<file path="src/rtl/i2c_byte_master_if.sv">
// rtl/i2c_byte_master_if.sv - command handshake and open-drain pad bundle for i2c_byte_master
// Purpose: groups the command/response handshake and the split SCL/SDA pad signals.
// Signals:
//   i_cmd_valid/o_cmd_ready : command handshake (accepted when both high)
//   i_cmd[1:0]              : 00 START, 01 WRITE, 10 READ, 11 STOP
//   i_cmd_data[7:0]         : WRITE byte, MSB first
//   i_cmd_nack              : READ ack slot level (1 = NACK)
//   o_cmd_done              : one-cycle completion pulse
//   o_rd_data[7:0], o_nack  : READ byte / WRITE ack bit, valid with o_cmd_done
//   o_busy                  : bus owned (START done .. STOP done)
//   i2c_scl_*/i2c_sda_*     : pad level in, constant-0 out, tristate enable (1 = release)
// Modports: master = engine side, slave = command issuer and pad side.
`timescale 1ns/1ps
interface i2c_byte_master_if;
   logic       i_cmd_valid;
   logic       o_cmd_ready;
   logic [1:0] i_cmd;
   logic [7:0] i_cmd_data;
   logic       i_cmd_nack;
   logic       o_cmd_done;
   logic [7:0] o_rd_data;
   logic       o_nack;
   logic       o_busy;
   logic       i2c_scl_i;
   logic       i2c_scl_o;
   logic       i2c_scl_t;
   logic       i2c_sda_i;
   logic       i2c_sda_o;
   logic       i2c_sda_t;

   modport master (
      input  i_cmd_valid, i_cmd, i_cmd_data, i_cmd_nack, i2c_scl_i, i2c_sda_i,
      output o_cmd_ready, o_cmd_done, o_rd_data, o_nack, o_busy,
             i2c_scl_o, i2c_scl_t, i2c_sda_o, i2c_sda_t
   );

   modport slave (
      output i_cmd_valid, i_cmd, i_cmd_data, i_cmd_nack, i2c_scl_i, i2c_sda_i,
      input  o_cmd_ready, o_cmd_done, o_rd_data, o_nack, o_busy,
             i2c_scl_o, i2c_scl_t, i2c_sda_o, i2c_sda_t
   );
endinterface

</file>
<file path="src/rtl/i2c_byte_master.sv">
// rtl/i2c_byte_master.sv - byte-level single-master I2C engine (START/WRITE/READ/STOP)
// Purpose: executes one bus command at a time, generating open-drain SCL/SDA with
//          quarter-bit timing, honouring slave clock stretching, and reporting
//          WRITE ack and READ data.
// Ports:
//   clk  : system clock
//   rst  : synchronous reset, active high
//   bus  : i2c_byte_master_if.master (command handshake, results, pad signals)
// Parameters: CLK_FREQ (Hz), I2C_FREQ (Hz); quarter-bit = CLK_FREQ/(4*I2C_FREQ) clocks (>= 2).
`timescale 1ns/1ps
module i2c_byte_master #(
   parameter int CLK_FREQ = 50_000_000,
   parameter int I2C_FREQ = 100_000
) (
   input  logic               clk,
   input  logic               rst,
   i2c_byte_master_if.master  bus
);
   localparam int QTR = CLK_FREQ / (4 * I2C_FREQ);
   localparam int QW  = $clog2(QTR);
   localparam logic [QW-1:0] QTR_LAST = QW'(QTR - 1);

   typedef enum logic [2:0] {
      S_IDLE,
      S_START,
      S_WRITE,
      S_READ,
      S_STOP
   } state_t;

   state_t     state;
   state_t     acc_state;
   logic [1:0] phase;
   logic [QW-1:0] qcnt;
   logic [3:0] bit_idx;
   logic [3:0] nxt_idx;
   logic [7:0] data_r;
   logic       nack_r;
   logic       scl_t_r;
   logic       sda_t_r;
   logic       ready_r;
   logic       done_r;
   logic       busy_r;
   logic [7:0] rd_r;
   logic       nack_q;
   logic       stretch;
   logic       qtr_end;

   // A slave holding SCL low during the released-high quarter freezes the count.
   assign stretch = (phase == 2'd2) && !bus.i2c_scl_i;
   assign qtr_end = (qcnt == QTR_LAST) && !stretch;
   assign nxt_idx = bit_idx + 4'd1;

   always_comb begin
      acc_state = S_START;
      case (bus.i_cmd)
         2'b00:   acc_state = S_START;
         2'b01:   acc_state = S_WRITE;
         2'b10:   acc_state = S_READ;
         default: acc_state = S_STOP;
      endcase
   end

   // SDA enable for bit slot idx: slots 0-7 carry data, slot 8 is the ack slot.
   function automatic logic bit_level(input state_t st, input logic [3:0] idx,
                                      input logic [7:0] d, input logic n);
      if (idx[3])
         return (st == S_READ) ? n : 1'b1;
      else
         return (st == S_WRITE) ? d[~idx[2:0]] : 1'b1;
   endfunction

   always_ff @(posedge clk) begin
      if (rst) begin
         state   <= S_IDLE;
         phase   <= 2'd0;
         qcnt    <= '0;
         bit_idx <= 4'd0;
         data_r  <= 8'h00;
         nack_r  <= 1'b0;
         scl_t_r <= 1'b1;
         sda_t_r <= 1'b1;
         ready_r <= 1'b1;
         done_r  <= 1'b0;
         busy_r  <= 1'b0;
         rd_r    <= 8'h00;
         nack_q  <= 1'b0;
      end else begin
         done_r <= 1'b0;
         if (state == S_IDLE) begin
            if (bus.i_cmd_valid && ready_r) begin
               state   <= acc_state;
               phase   <= 2'd0;
               qcnt    <= '0;
               bit_idx <= 4'd0;
               data_r  <= bus.i_cmd_data;
               nack_r  <= bus.i_cmd_nack;
               ready_r <= 1'b0;
               // Lines for Q0 of the new command are set on the accepting edge.
               case (acc_state)
                  S_START: sda_t_r <= 1'b1;
                  S_STOP: begin
                     scl_t_r <= 1'b0;
                     sda_t_r <= 1'b0;
                  end
                  default: begin
                     scl_t_r <= 1'b0;
                     sda_t_r <= bit_level(acc_state, 4'd0, bus.i_cmd_data, bus.i_cmd_nack);
                  end
               endcase
            end
         end else if (!qtr_end) begin
            qcnt <= stretch ? '0 : qcnt + 1'b1;
         end else begin
            // Quarter boundary: registered line values are those of the next quarter.
            qcnt  <= '0;
            phase <= phase + 2'd1;
            case (state)
               S_START: begin
                  case (phase)
                     2'd0: scl_t_r <= 1'b1;
                     2'd1: sda_t_r <= 1'b0;
                     2'd2: scl_t_r <= 1'b0;
                     default: begin
                        busy_r  <= 1'b1;
                        state   <= S_IDLE;
                        done_r  <= 1'b1;
                        ready_r <= 1'b1;
                     end
                  endcase
               end
               S_WRITE, S_READ: begin
                  // Last clock of Q2 is the sampling point.
                  if (phase == 2'd2) begin
                     if (state == S_READ && !bit_idx[3])
                        rd_r <= {rd_r[6:0], bus.i2c_sda_i};
                     if (state == S_WRITE && bit_idx[3])
                        nack_q <= bus.i2c_sda_i;
                  end
                  case (phase)
                     2'd1: scl_t_r <= 1'b1;
                     2'd3: begin
                        // SCL is pulled low after every bit, including the final one.
                        scl_t_r <= 1'b0;
                        if (bit_idx[3]) begin
                           state   <= S_IDLE;
                           done_r  <= 1'b1;
                           ready_r <= 1'b1;
                        end else begin
                           bit_idx <= nxt_idx;
                           sda_t_r <= bit_level(state, nxt_idx, data_r, nack_r);
                        end
                     end
                     default: ;
                  endcase
               end
               S_STOP: begin
                  case (phase)
                     2'd0: scl_t_r <= 1'b1;
                     2'd1: sda_t_r <= 1'b1;
                     2'd3: begin
                        busy_r  <= 1'b0;
                        state   <= S_IDLE;
                        done_r  <= 1'b1;
                        ready_r <= 1'b1;
                     end
                     default: ;
                  endcase
               end
               default: begin
                  state   <= S_IDLE;
                  ready_r <= 1'b1;
                  scl_t_r <= 1'b1;
                  sda_t_r <= 1'b1;
               end
            endcase
         end
      end
   end

   assign bus.o_cmd_ready = ready_r;
   assign bus.o_cmd_done  = done_r;
   assign bus.o_rd_data   = rd_r;
   assign bus.o_nack      = nack_q;
   assign bus.o_busy      = busy_r;
   assign bus.i2c_scl_o   = 1'b0;
   assign bus.i2c_sda_o   = 1'b0;
   assign bus.i2c_scl_t   = scl_t_r;
   assign bus.i2c_sda_t   = sda_t_r;
endmodule

</file>
<file path="src/flat_wrapper.sv">
// flat-port wrapper written by rule: the top's interface ports become plain ports
module i2c_byte_master_flat 
#(
   parameter int CLK_FREQ = 50_000_000,
   parameter int I2C_FREQ = 100_000
)
  (clk, rst, bus_i_cmd_valid, bus_i_cmd, bus_i_cmd_data, bus_i_cmd_nack, bus_i2c_scl_i, bus_i2c_sda_i, bus_o_cmd_ready, bus_o_cmd_done, bus_o_rd_data, bus_o_nack, bus_o_busy, bus_i2c_scl_o, bus_i2c_scl_t, bus_i2c_sda_o, bus_i2c_sda_t);
  i2c_byte_master_if bus_i ();
  input  logic clk;
  input  logic rst;
  input wire logic [$bits(bus_i.i_cmd_valid)-1:0] bus_i_cmd_valid;
  input wire logic [$bits(bus_i.i_cmd)-1:0] bus_i_cmd;
  input wire logic [$bits(bus_i.i_cmd_data)-1:0] bus_i_cmd_data;
  input wire logic [$bits(bus_i.i_cmd_nack)-1:0] bus_i_cmd_nack;
  input wire logic [$bits(bus_i.i2c_scl_i)-1:0] bus_i2c_scl_i;
  input wire logic [$bits(bus_i.i2c_sda_i)-1:0] bus_i2c_sda_i;
  output wire logic [$bits(bus_i.o_cmd_ready)-1:0] bus_o_cmd_ready;
  output wire logic [$bits(bus_i.o_cmd_done)-1:0] bus_o_cmd_done;
  output wire logic [$bits(bus_i.o_rd_data)-1:0] bus_o_rd_data;
  output wire logic [$bits(bus_i.o_nack)-1:0] bus_o_nack;
  output wire logic [$bits(bus_i.o_busy)-1:0] bus_o_busy;
  output wire logic [$bits(bus_i.i2c_scl_o)-1:0] bus_i2c_scl_o;
  output wire logic [$bits(bus_i.i2c_scl_t)-1:0] bus_i2c_scl_t;
  output wire logic [$bits(bus_i.i2c_sda_o)-1:0] bus_i2c_sda_o;
  output wire logic [$bits(bus_i.i2c_sda_t)-1:0] bus_i2c_sda_t;
  assign bus_i.i_cmd_valid = bus_i_cmd_valid;
  assign bus_i.i_cmd = bus_i_cmd;
  assign bus_i.i_cmd_data = bus_i_cmd_data;
  assign bus_i.i_cmd_nack = bus_i_cmd_nack;
  assign bus_i.i2c_scl_i = bus_i2c_scl_i;
  assign bus_i.i2c_sda_i = bus_i2c_sda_i;
  assign bus_o_cmd_ready = bus_i.o_cmd_ready;
  assign bus_o_cmd_done = bus_i.o_cmd_done;
  assign bus_o_rd_data = bus_i.o_rd_data;
  assign bus_o_nack = bus_i.o_nack;
  assign bus_o_busy = bus_i.o_busy;
  assign bus_i2c_scl_o = bus_i.i2c_scl_o;
  assign bus_i2c_scl_t = bus_i.i2c_scl_t;
  assign bus_i2c_sda_o = bus_i.i2c_sda_o;
  assign bus_i2c_sda_t = bus_i.i2c_sda_t;
  i2c_byte_master #(.CLK_FREQ(CLK_FREQ), .I2C_FREQ(I2C_FREQ)) u_core (.clk(clk), .rst(rst), .bus(bus_i));
endmodule
</file>
<file path="config.mk">
export PLATFORM = ihp-sg13g2
export DESIGN_NAME = i2c_byte_master_flat
export DESIGN_NICKNAME = d
export VERILOG_FILES = /design/src/rtl/i2c_byte_master_if.sv /design/src/rtl/i2c_byte_master.sv /design/src/flat_wrapper.sv
export SDC_FILE = /design/constraint.sdc
export NUM_CORES = 1
export LEC_CHECK = 0
export BUFFER_PORTS_ARGS = -buffer_cell sg13g2_buf_2
export CAP_MARGIN = 20
export CELL_PAD_IN_SITES_DETAIL_PLACEMENT = 2
export CELL_PAD_IN_SITES_GLOBAL_PLACEMENT = 2
export CORE_UTILIZATION = 40
export CTS_BUF_LIST = sg13g2_buf_8 sg13g2_buf_16
export DETAILED_ROUTE_END_ITERATION = 8
export PLACE_DENSITY_LB_ADDON = 0.1
export REMOVE_ABC_BUFFERS = 1
export SLEW_MARGIN = 20
export SYNTH_ARGS = -nofsm -noshare
export SYNTH_HDL_FRONTEND = slang
export SYNTH_SLANG_ARGS = --single-unit
</file>
<file path="constraint.sdc">
create_clock -name clk -period 2.4 [get_ports clk]
set_clock_uncertainty 0.2 [all_clocks]
set_input_delay 0.12 -clock clk [delete_from_list [all_inputs] [get_ports clk]]
set_output_delay 0.12 -clock clk [all_outputs]
set_load 0.01 [all_outputs]
</file>
==> results of run 1 <==
==> critical path, stage by stage (launching register included) <==
cell and delay [ns]:
dfrbpq_1 0.23, nor3_2 0.17, buf_1 0.16, nor2b_1 0.33, buf_1 0.21, nand2_1 0.08
a21oi_1 0.06, dlygate4sd3_1 0.37
==> routing by layer <==
metal	up-vias	wire length, µm	GRT usage
Metal5	-	1	0
Metal4	2	241	0
Metal3	43	3880	0.111
Metal2	928	4800	0.186
Metal1	1066	-	-
==> cell usage in the layout (no fill, tap or decap), types with 6 or more instances in the layout <==
| cell | count |
|---|---|
| nand2_1 | 49 |
| dfrbpq_1 | 39 |
| tiehi | 39 |
| a21oi_1 | 34 |
| buf_2 | 29 |
| nor2_1 | 23 |
| buf_1 | 17 |
| o21ai_1 | 15 |
| dlygate4sd3_1 | 11 |
| inv_1 | 10 |
| buf_8 | 9 |
| nand2b_1 | 8 |
| nand3_1 | 8 |
| a22oi_1 | 7 |
| nor3_1 | 7 |
| nor4_1 | 6 |
==> report_power, final <==
group | switching, mW | internal (mW)
registers | 0.0328 | 0.957
clock network | 0.176 | 0.276
logic | 0.229 | 0.139
total | 0.437 | 1.37
==> state kept, by name, summed over array words and instances, names as in the netlist <==
signal / cells
u_core.bus.o_cmd_ready: 1
u_core.qcnt: 7
u_core.bus.i2c_scl_t: 1
u_core.data_r: 8
u_core.phase: 2
u_core.nack_r: 1
u_core.bit_idx: 4
u_core.bus.i2c_sda_t: 1
u_core.bus.o_rd_data: 8
u_core.state: 3
u_core.bus.o_busy: 1
u_core.bus.o_cmd_done: 1
u_core.bus.o_nack: 1
==> cell type report <==
| class | instances | area [µm²] | area share |
|---|---|---|---|
| Sequential cell | 39 | 1910 | 0.391 |
| Multi-Input combinational cell | 195 | 1840 | 0.377 |
| Timing Repair Buffer | 57 | 566 | 0.116 |
| Tie cell | 41 | 298 | 0.0609 |
| Clock buffer | 9 | 212 | 0.0435 |
| Inverter | 9 | 49.0 | 0.0100 |
| Clock inverter | 1 | 5.44 | 0.00111 |
==> worst max-delay path by stage <==
stage | cells after the start | end
global placement | 7 | u_core.bit_idx[1]
floorplan | 6 | u_core.bit_idx[1]
detailed placement | 7 | u_core.bit_idx[1]
CTS | 7 | u_core.data_r[5]
finish | 7 | u_core.data_r[5]
global route | 7 | u_core.bit_idx[1]
==> metrics by stage <==
step	utilization	std cells	area (µm²)	total power, mW
2_1_floorplan	-	284	4100	1.22
3_3_place_gp	0.480	330	4490	1.34
3_5_place_dp	0.480	330	4490	1.35
4_1_cts	0.523	351	4880	1.82
5_1_grt	0.523	351	4880	1.91
6_report	0.523	351	4880	1.81
==> cells by family after synthesis <==
| kind of cell | synth area share |
|---|---|
| multiplexers | 0.0229 |
| AO/OA/AOI/OAI | 0.153 |
| AND/OR/NAND/NOR | 0.253 |
| XOR/XNOR | 0.0367 |
| buffers and inverters | 0.0481 |
| other | 0.00367 |
| flip-flops | 0.483 |
==> what timing repair did <==
item	in CTS	in global routing
hold endpoints to repair	11	0
hold buffers	11	0
setup buffers	0	0
==> impl_metrics.yaml, run 1 <==
yosys:
  synth_cells: 263
  ys_types: 31
  ys_seq_area_frac: 0.483
  ys_ff_latch: 39
  synth_area_per_cell_um2: 15.1
  synthTopCellsByCount: "nand2_1, dfrbpq_1, a21oi_1"
  synth_top_area_share: 0.483
  synth_ff_type: "dfrbpq_1"
  synth.most_common_cell: "nand2_1"
  yosysTopAreaCell: "dfrbpq_1"
  synth_area_mm2: 0.00396
  synthTopCellsByArea: "dfrbpq_1, nand2_1, a21oi_1"
  yosys_warnings: 1
clock_tree:
  cts_resized: 0
  clockBufferDepth: 2
  ctsRootBufferMaster: "buf_8"
  cts_sinks: 39
  insertion_delay_ns: 0.17
  cts_tree: "done"
  htree_levels: 3
  clk_transition_reported_paths_ns: 0.03
  cts-buffers-inserted: 9
detailed_routing:
  vias: 2039
  vias_per_cell: 5.81
  postRouteAntennaNets: 0
  drt-total-wl_um: 8930
  drt_iter0_markers: 140
  drc: 0
  first_pass_iters: 4
  routedWlPerCell_um: 25.4
timing:
  drv_fanout: 0
  rsz0062_at_grt: "no"
  setup_tns_ns: 0
  layout_worst_path_cycle_share: 0.805
  finalHoldViolCount: 0
  setup_ws_ns: 0.467
  slew_viol_final: 0
  finalSetupViolations: 0
  worst_pin_slew_ns: 0.330
  fmax_ghz: 0.517
  period_needed_ns: 1.93
  relSlewSlack: 0.868
  fin_hold_ws_ns: 0.0503
hold_path:
  hold_path_end: "u_core.state[0]"
  hold_path_depth: 3
  hold_path_class: "in2reg"
  hold_start: "bus_i_cmd[0]"
critical_path:
  startpoint: "u_core.state[2]"
  worst-path-max-fanout: 7
  reg2regPathDepth: 7
  r2r_start: "u_core.state[2]"
  r2r_setup_slack_ns: 0.47
  worstPathArrival_ns: 1.79
  critPathKind: "reg2reg"
  critPathRequiredTime_ns: 2.26
  cp-end-kind: "flip-flop"
  start_kind: "flip-flop"
  r2r-end: "u_core.data_r[5]"
placement:
  portBuffers: 29
  place.gp.congestion: 0.468
  place_ws_ns: 0.525
  place.detailed.hpwl_um: 6600
finish:
  fillers: 620
  layout.nets: 368
  diodes: 0
  area_growth_pct: 23.4
  drive_gt1_frac: 0.123
power:
  vdd_ir_drop_max_uv: 3490
  powerDensity_mw_per_mm2: 370
  leakage_nw: 290
grt:
  overflow: 0
  antenna_found_initial: 0
  grt_first_pass_wirelength_um: 14200
  grt_usage: 0.0720
  grt_pass1_vias: 2218
  grt_max_degree: 9
status:
  status: "finished clean"
floorplan:
  die_w_um: 134
  die_y_um: 134
  num_io_pins: 32
  rows: 25
  tap_cells: 0
  dieArea_mm2: 0.0181
  start_util: 0.424
  core_area_mm2: 0.00934
job:
  cap_violations: 0
(Power assumes the default switching activity.)
==> run 2: changes to the inputs <==
Settings changed: CORE_UTILIZATION 40 to 37.
Clock period 2.4 ns to 2 ns, I/O delays scaled along.
==> run 2 against run 1 <==
Against the previous run:
- global-route usage is 0.64 points lower
- power grew 19%
- combinational power rose by 18%
- maximum frequency rose by 9.7%
- utilization down 3.9 points
- critical path type unchanged
==> impl_metrics.yaml, run 2 (synthesis results as in run 1) <==
finish:
  post-route-util: 0.484
  drive_gt1_frac: 0.123
  fin_area_mm2: 0.00488
  area_growth_pct: 23.4
  fin_cells: 351
  layout_common_cells: "nand2_1, dfrbpq_1, tiehi"
  layout.nets: 368
  final_common_cell: "nand2_1"
  diodes: 0
detailed_routing:
  postRouteAntennaNets: 0
  vias_per_cell: 5.73
  drt-total-wl_um: 8580
  wl_metal2_um: 4750
  drt_iter0_markers: 83
  first_pass_iters: 4
  vias: 2011
  routed-wl-metal3_um: 3770
  routedWlPerCell_um: 24.4
  wl_metal4_um: 57
  drc: 0
critical_path:
  crit_slowest_cell: "nor4_1"
  cp-end-kind: "flip-flop"
  critPathRequiredTime_ns: 1.83
  cp_top_family: "simple AND/OR/NAND/NOR gates"
  critPathBufInv: 0
  path_cells: "nand4_1, nor4_1, a21oi_1, nor2_1, nand3_1, a221oi_1"
  start_kind: "flip-flop"
  critPathKind: "reg2reg"
  worstPathArrival_ns: 1.59
  worst-path-max-fanout: 4
  r2r_setup_slack_ns: 0.24
  critPathMaxStageDelay_ns: 0.29
timing:
  layout_worst_path_cycle_share: 0.881
  rsz0062_at_grt: "no"
  fin_hold_ws_ns: 0.0182
  fmax_ghz: 0.568
  finalSetupViolations: 0
  setup_ws_ns: 0.238
  slew_viol_final: 0
  worst_pin_slew_ns: 0.307
  setup_tns_ns: 0
  drv_fanout: 0
  relSlewSlack: 0.878
  period_needed_ns: 1.76
  finalHoldViolCount: 0
grt:
  grtUsagemetal4: 0
  grt_max_degree: 9
  gr-usage-metal2: 0.175
  grt_use_metal3: 0.0973
  overflow: 0
  grt_first_pass_wirelength_um: 14200
  grt_usage: 0.0656
  antenna_found_initial: 0
  grt.busiest_layer: "Metal2"
  grt_pass1_vias: 2223
power:
  switchingPower_mw: 0.516
  power.total_mw: 2.16
  powerDensity_mw_per_mm2: 442
  power_frac_comb: 0.201
  seqPwrFrac: 0.550
  leakage_nw: 334
  internal-power_mw: 1.64
  vdd_ir_drop_max_uv: 3920
  power_frac_clock: 0.249
  p_sw_frac: 0.239
clock_tree:
  insertion_delay_ns: 0.17
  clk_transition_reported_paths_ns: 0.03
  post-cts-setup-buffers: 0
  cts-buffers-inserted: 9
  cts_sinks: 39
  htree_levels: 3
  clockBufferDepth: 2
  cts_tree: "done"
  ctsRootBufferMaster: "buf_8"
placement:
  place_inst: 330
  place.detailed.hpwl_um: 6500
  place_ws_ns: 0.283
  place.gp.congestion: 0.474
  portBuffers: 29
  placed_cell_area_mm2: 0.00449
floorplan:
  die_y_um: 138
  start_util: 0.392
  tap_cells: 0
  die_w_um: 138
  rows: 26
  num_io_pins: 32
  core_area_mm2: 0.0101
  dieArea_mm2: 0.0192
job:
  cap_violations: 0
hold_path:
  hold_path_class: "in2reg"
status:
  status: "finished clean"
## run 2: cell type report
class / count / area, µm²
clock buffer: 9 / 212
clock inverter: 1 / 5.44
sequential: 39 / 1910
fill: 682 / 5210
inverter: 9 / 49.0
tie: 41 / 298
timing repair buffer: 57 / 566
multi-input combinational: 195 / 1840
## run 2: repair_timing
action / CTS / global route
resized for setup: 0 / 0
endpoints found under the hold margin: 12 / 0
hold buffers: 11 / 0
## run 2: power by group through the flow
| stage | clock (mW) | combinational [mW] | sequential [mW] |
|---|---|---|---|
| after floorplan | 0 | 0.260 | 1.20 |
| after detailed placement | 0 | 0.417 | 1.19 |
| after CTS | 0.553 | 0.432 | 1.19 |
| final | 0.539 | 0.433 | 1.19 |
| after global placement | 0 | 0.404 | 1.19 |
| after global routing | 0.584 | 0.489 | 1.19 |
## run 2: path summary, 6_finish.rpt
check,from,to,depth (start not counted)
max,u_core.qcnt[3],u_core.bit_idx[1],6
min,bus_i_cmd[1],u_core.state[2],4
max reg2reg,u_core.qcnt[3],u_core.bit_idx[1],6
min reg2reg,u_core.data_r[2],u_core.data_r[2],2
## run 2: layer usage
| layer | vias up | part of all wire |
|---|---|---|
| Metal4 | 0 | 0.0066 |
| Metal2 | 930 | 0.55 |
| Metal5 | - | 0 |
| Metal1 | 1065 | - |
| Metal3 | 16 | 0.44 |
## run 2: tightest hold or removal path, stage by stage
cell and delay (ns):
buf_2 0.08, nand3_1 0.05, mux2_1 0.10, nor2_1 0.03
==> run 3: changes to the inputs <==
Settings changed: BUFFER_PORTS_ARGS -buffer_cell sg13g2_buf_2 to -buffer_cell sg13g2_buf_1.
==> run 3 against run 2 <==
Against the previous run:
- clock power grew 2%
- critical path type unchanged
- setup slack lost 0.070 ns
- maximum frequency shrank 3.8%
==> impl_metrics.yaml, run 3 (synthesis results as in run 1) <==
critical_path:
  critPathRequiredTime_ns: 1.85
  start_kind: "flip-flop"
  worst-path-max-fanout: 8
  r2r_setup_slack_ns: 0.17
  worstPathArrival_ns: 1.69
  r2r_start: "u_core.state[0]"
  cp-end-kind: "flip-flop"
  reg2regPathDepth: 7
  startpoint: "u_core.state[0]"
  critPathKind: "reg2reg"
  r2r-end: "u_core.data_r[6]"
grt:
  overflow: 0
  antenna_found_initial: 0
  grt_usage: 0.0663
  grt_first_pass_wirelength_um: 14500
  grt_pass1_vias: 2283
  grt_max_degree: 9
clock_tree:
  cts-buffers-inserted: 9
  post-cts-setup-buffers: 0
  ctsRootBufferMaster: "buf_8"
  clockBufferDepth: 2
  clk_transition_reported_paths_ns: 0.03
  htree_levels: 3
  cts_sinks: 39
  cts_tree: "done"
  insertion_delay_ns: 0.17
detailed_routing:
  first_pass_iters: 4
  drt-total-wl_um: 8680
  vias: 2018
  postRouteAntennaNets: 0
  routedWlPerCell_um: 24.5
  wl_metal2_um: 4860
  routed-wl-metal3_um: 3810
  drt_iter0_markers: 105
  wl_metal4_um: 10
  vias_per_cell: 5.70
  drc: 0
finish:
  layout.nets: 371
  area_growth_pct: 22.8
  final_common_cell: "nand2_1"
  diodes: 0
  drive_gt1_frac: 0.0395
  layout_common_cells: "nand2_1, buf_1, dfrbpq_1, tiehi, a21oi_1"
floorplan:
  tap_cells: 0
  core_area_mm2: 0.0101
  die_y_um: 138
  dieArea_mm2: 0.0192
  num_io_pins: 32
  rows: 26
  die_w_um: 138
  start_util: 0.392
power:
  leakage_nw: 337
  vdd_ir_drop_max_uv: 7500
  powerDensity_mw_per_mm2: 448
timing:
  layout_worst_path_cycle_share: 0.916
  setup_ws_ns: 0.168
  finalSetupViolations: 0
  fmax_ghz: 0.546
  setup_tns_ns: 0
  period_needed_ns: 1.83
  worst_pin_slew_ns: 0.297
  rsz0062_at_grt: "no"
  drv_fanout: 0
  slew_viol_final: 0
  finalHoldViolCount: 0
  relSlewSlack: 0.882
hold_path:
  hold_path_end: "u_core.state[2]"
  hold_start: "bus_i_cmd[1]"
  hold_path_depth: 4
  hold_path_class: "in2reg"
job:
  cap_violations: 0
placement:
  portBuffers: 29
  place.gp.congestion: 0.476
  place.detailed.hpwl_um: 6590
  place_ws_ns: 0.269
status:
  status: "finished clean"
-- run 3: cell count changes in the layout (fill, tap and decap cells not counted) --
cell / delta
buf_1: +31
buf_2: -29
dlygate4sd3_1: +1
-- run 3: stage by stage --
| stage | cell area (µm²) | util | cells | hold slack, ns | total power, mW |
|---|---|---|---|---|---|
| 6_report | 4860 | 0.482 | 354 | 0.0549 | 2.18 |
| 5_1_grt | 4860 | 0.482 | 354 | 0.0584 | 2.28 |
| 4_1_cts | 4860 | 0.482 | 354 | 0.0461 | 2.19 |
| 3_5_place_dp | 4450 | 0.441 | 332 | 0.0724 | 1.61 |
| 3_3_place_gp | 4450 | 0.441 | 332 | 0.0668 | 1.60 |
| 2_1_floorplan | 4100 | - | 284 | -0.0501 | 1.46 |
-- run 3: per-layer routing --
| layer | vias to the layer above | track usage | share of wire |
|---|---|---|---|
| Metal2 | 938 | 0.175 | 0.56 |
| Metal3 | 4 | 0.100 | 0.44 |
| Metal5 | - | 0 | 0 |
| Metal4 | 0 | 0 | 0.0012 |
| Metal1 | 1076 | - | - |
-- run 3: worst max-delay path by stage --
stage	end	slack, ns	depth (start not counted)
3_5_place_dp	u_core.state[0]	0.27	7
6_report	u_core.data_r[6]	0.17	7
5_1_grt	u_core.data_r[4]	0.05	7
2_1_floorplan	u_core.bit_idx[1]	0.34	6
4_1_cts	u_core.data_r[4]	0.18	7
3_3_place_gp	u_core.state[0]	0.35	6
-- run 3: final cells by class --
type / count / area (µm²)
clock inverter: 1 / 5.44
inverter: 9 / 49.0
sequential: 39 / 1910
fill: 672 / 5230
tie: 41 / 298
multi-input combinational: 195 / 1840
timing repair buffer: 60 / 544
clock buffer: 9 / 212
-- run 3: critical path: stages, from the launching register on --
cell and delay (ns):
dfrbpq_1 0.23, nor3_2 0.23, nor2b_1 0.18, buf_1 0.14, buf_1 0.20, nand2_1 0.09, a21oi_1 0.07, dlygate4sd3_1 0.37
-- run 3: power breakdown --
group,internal [mW],switching (mW),total [mW]
registers,1.15,0.0387,1.19
logic,0.166,0.274,0.440
clock network,0.332,0.218,0.550
-- run 3: what timing repair did --
| action | in CTS | in global routing |
|---|---|---|
| setup endpoints to repair | 0 | 0 |
| endpoints found under the hold margin | 11 | 0 |
| hold buffers | 12 | 0 |
| resized for setup | 0 | 0 |
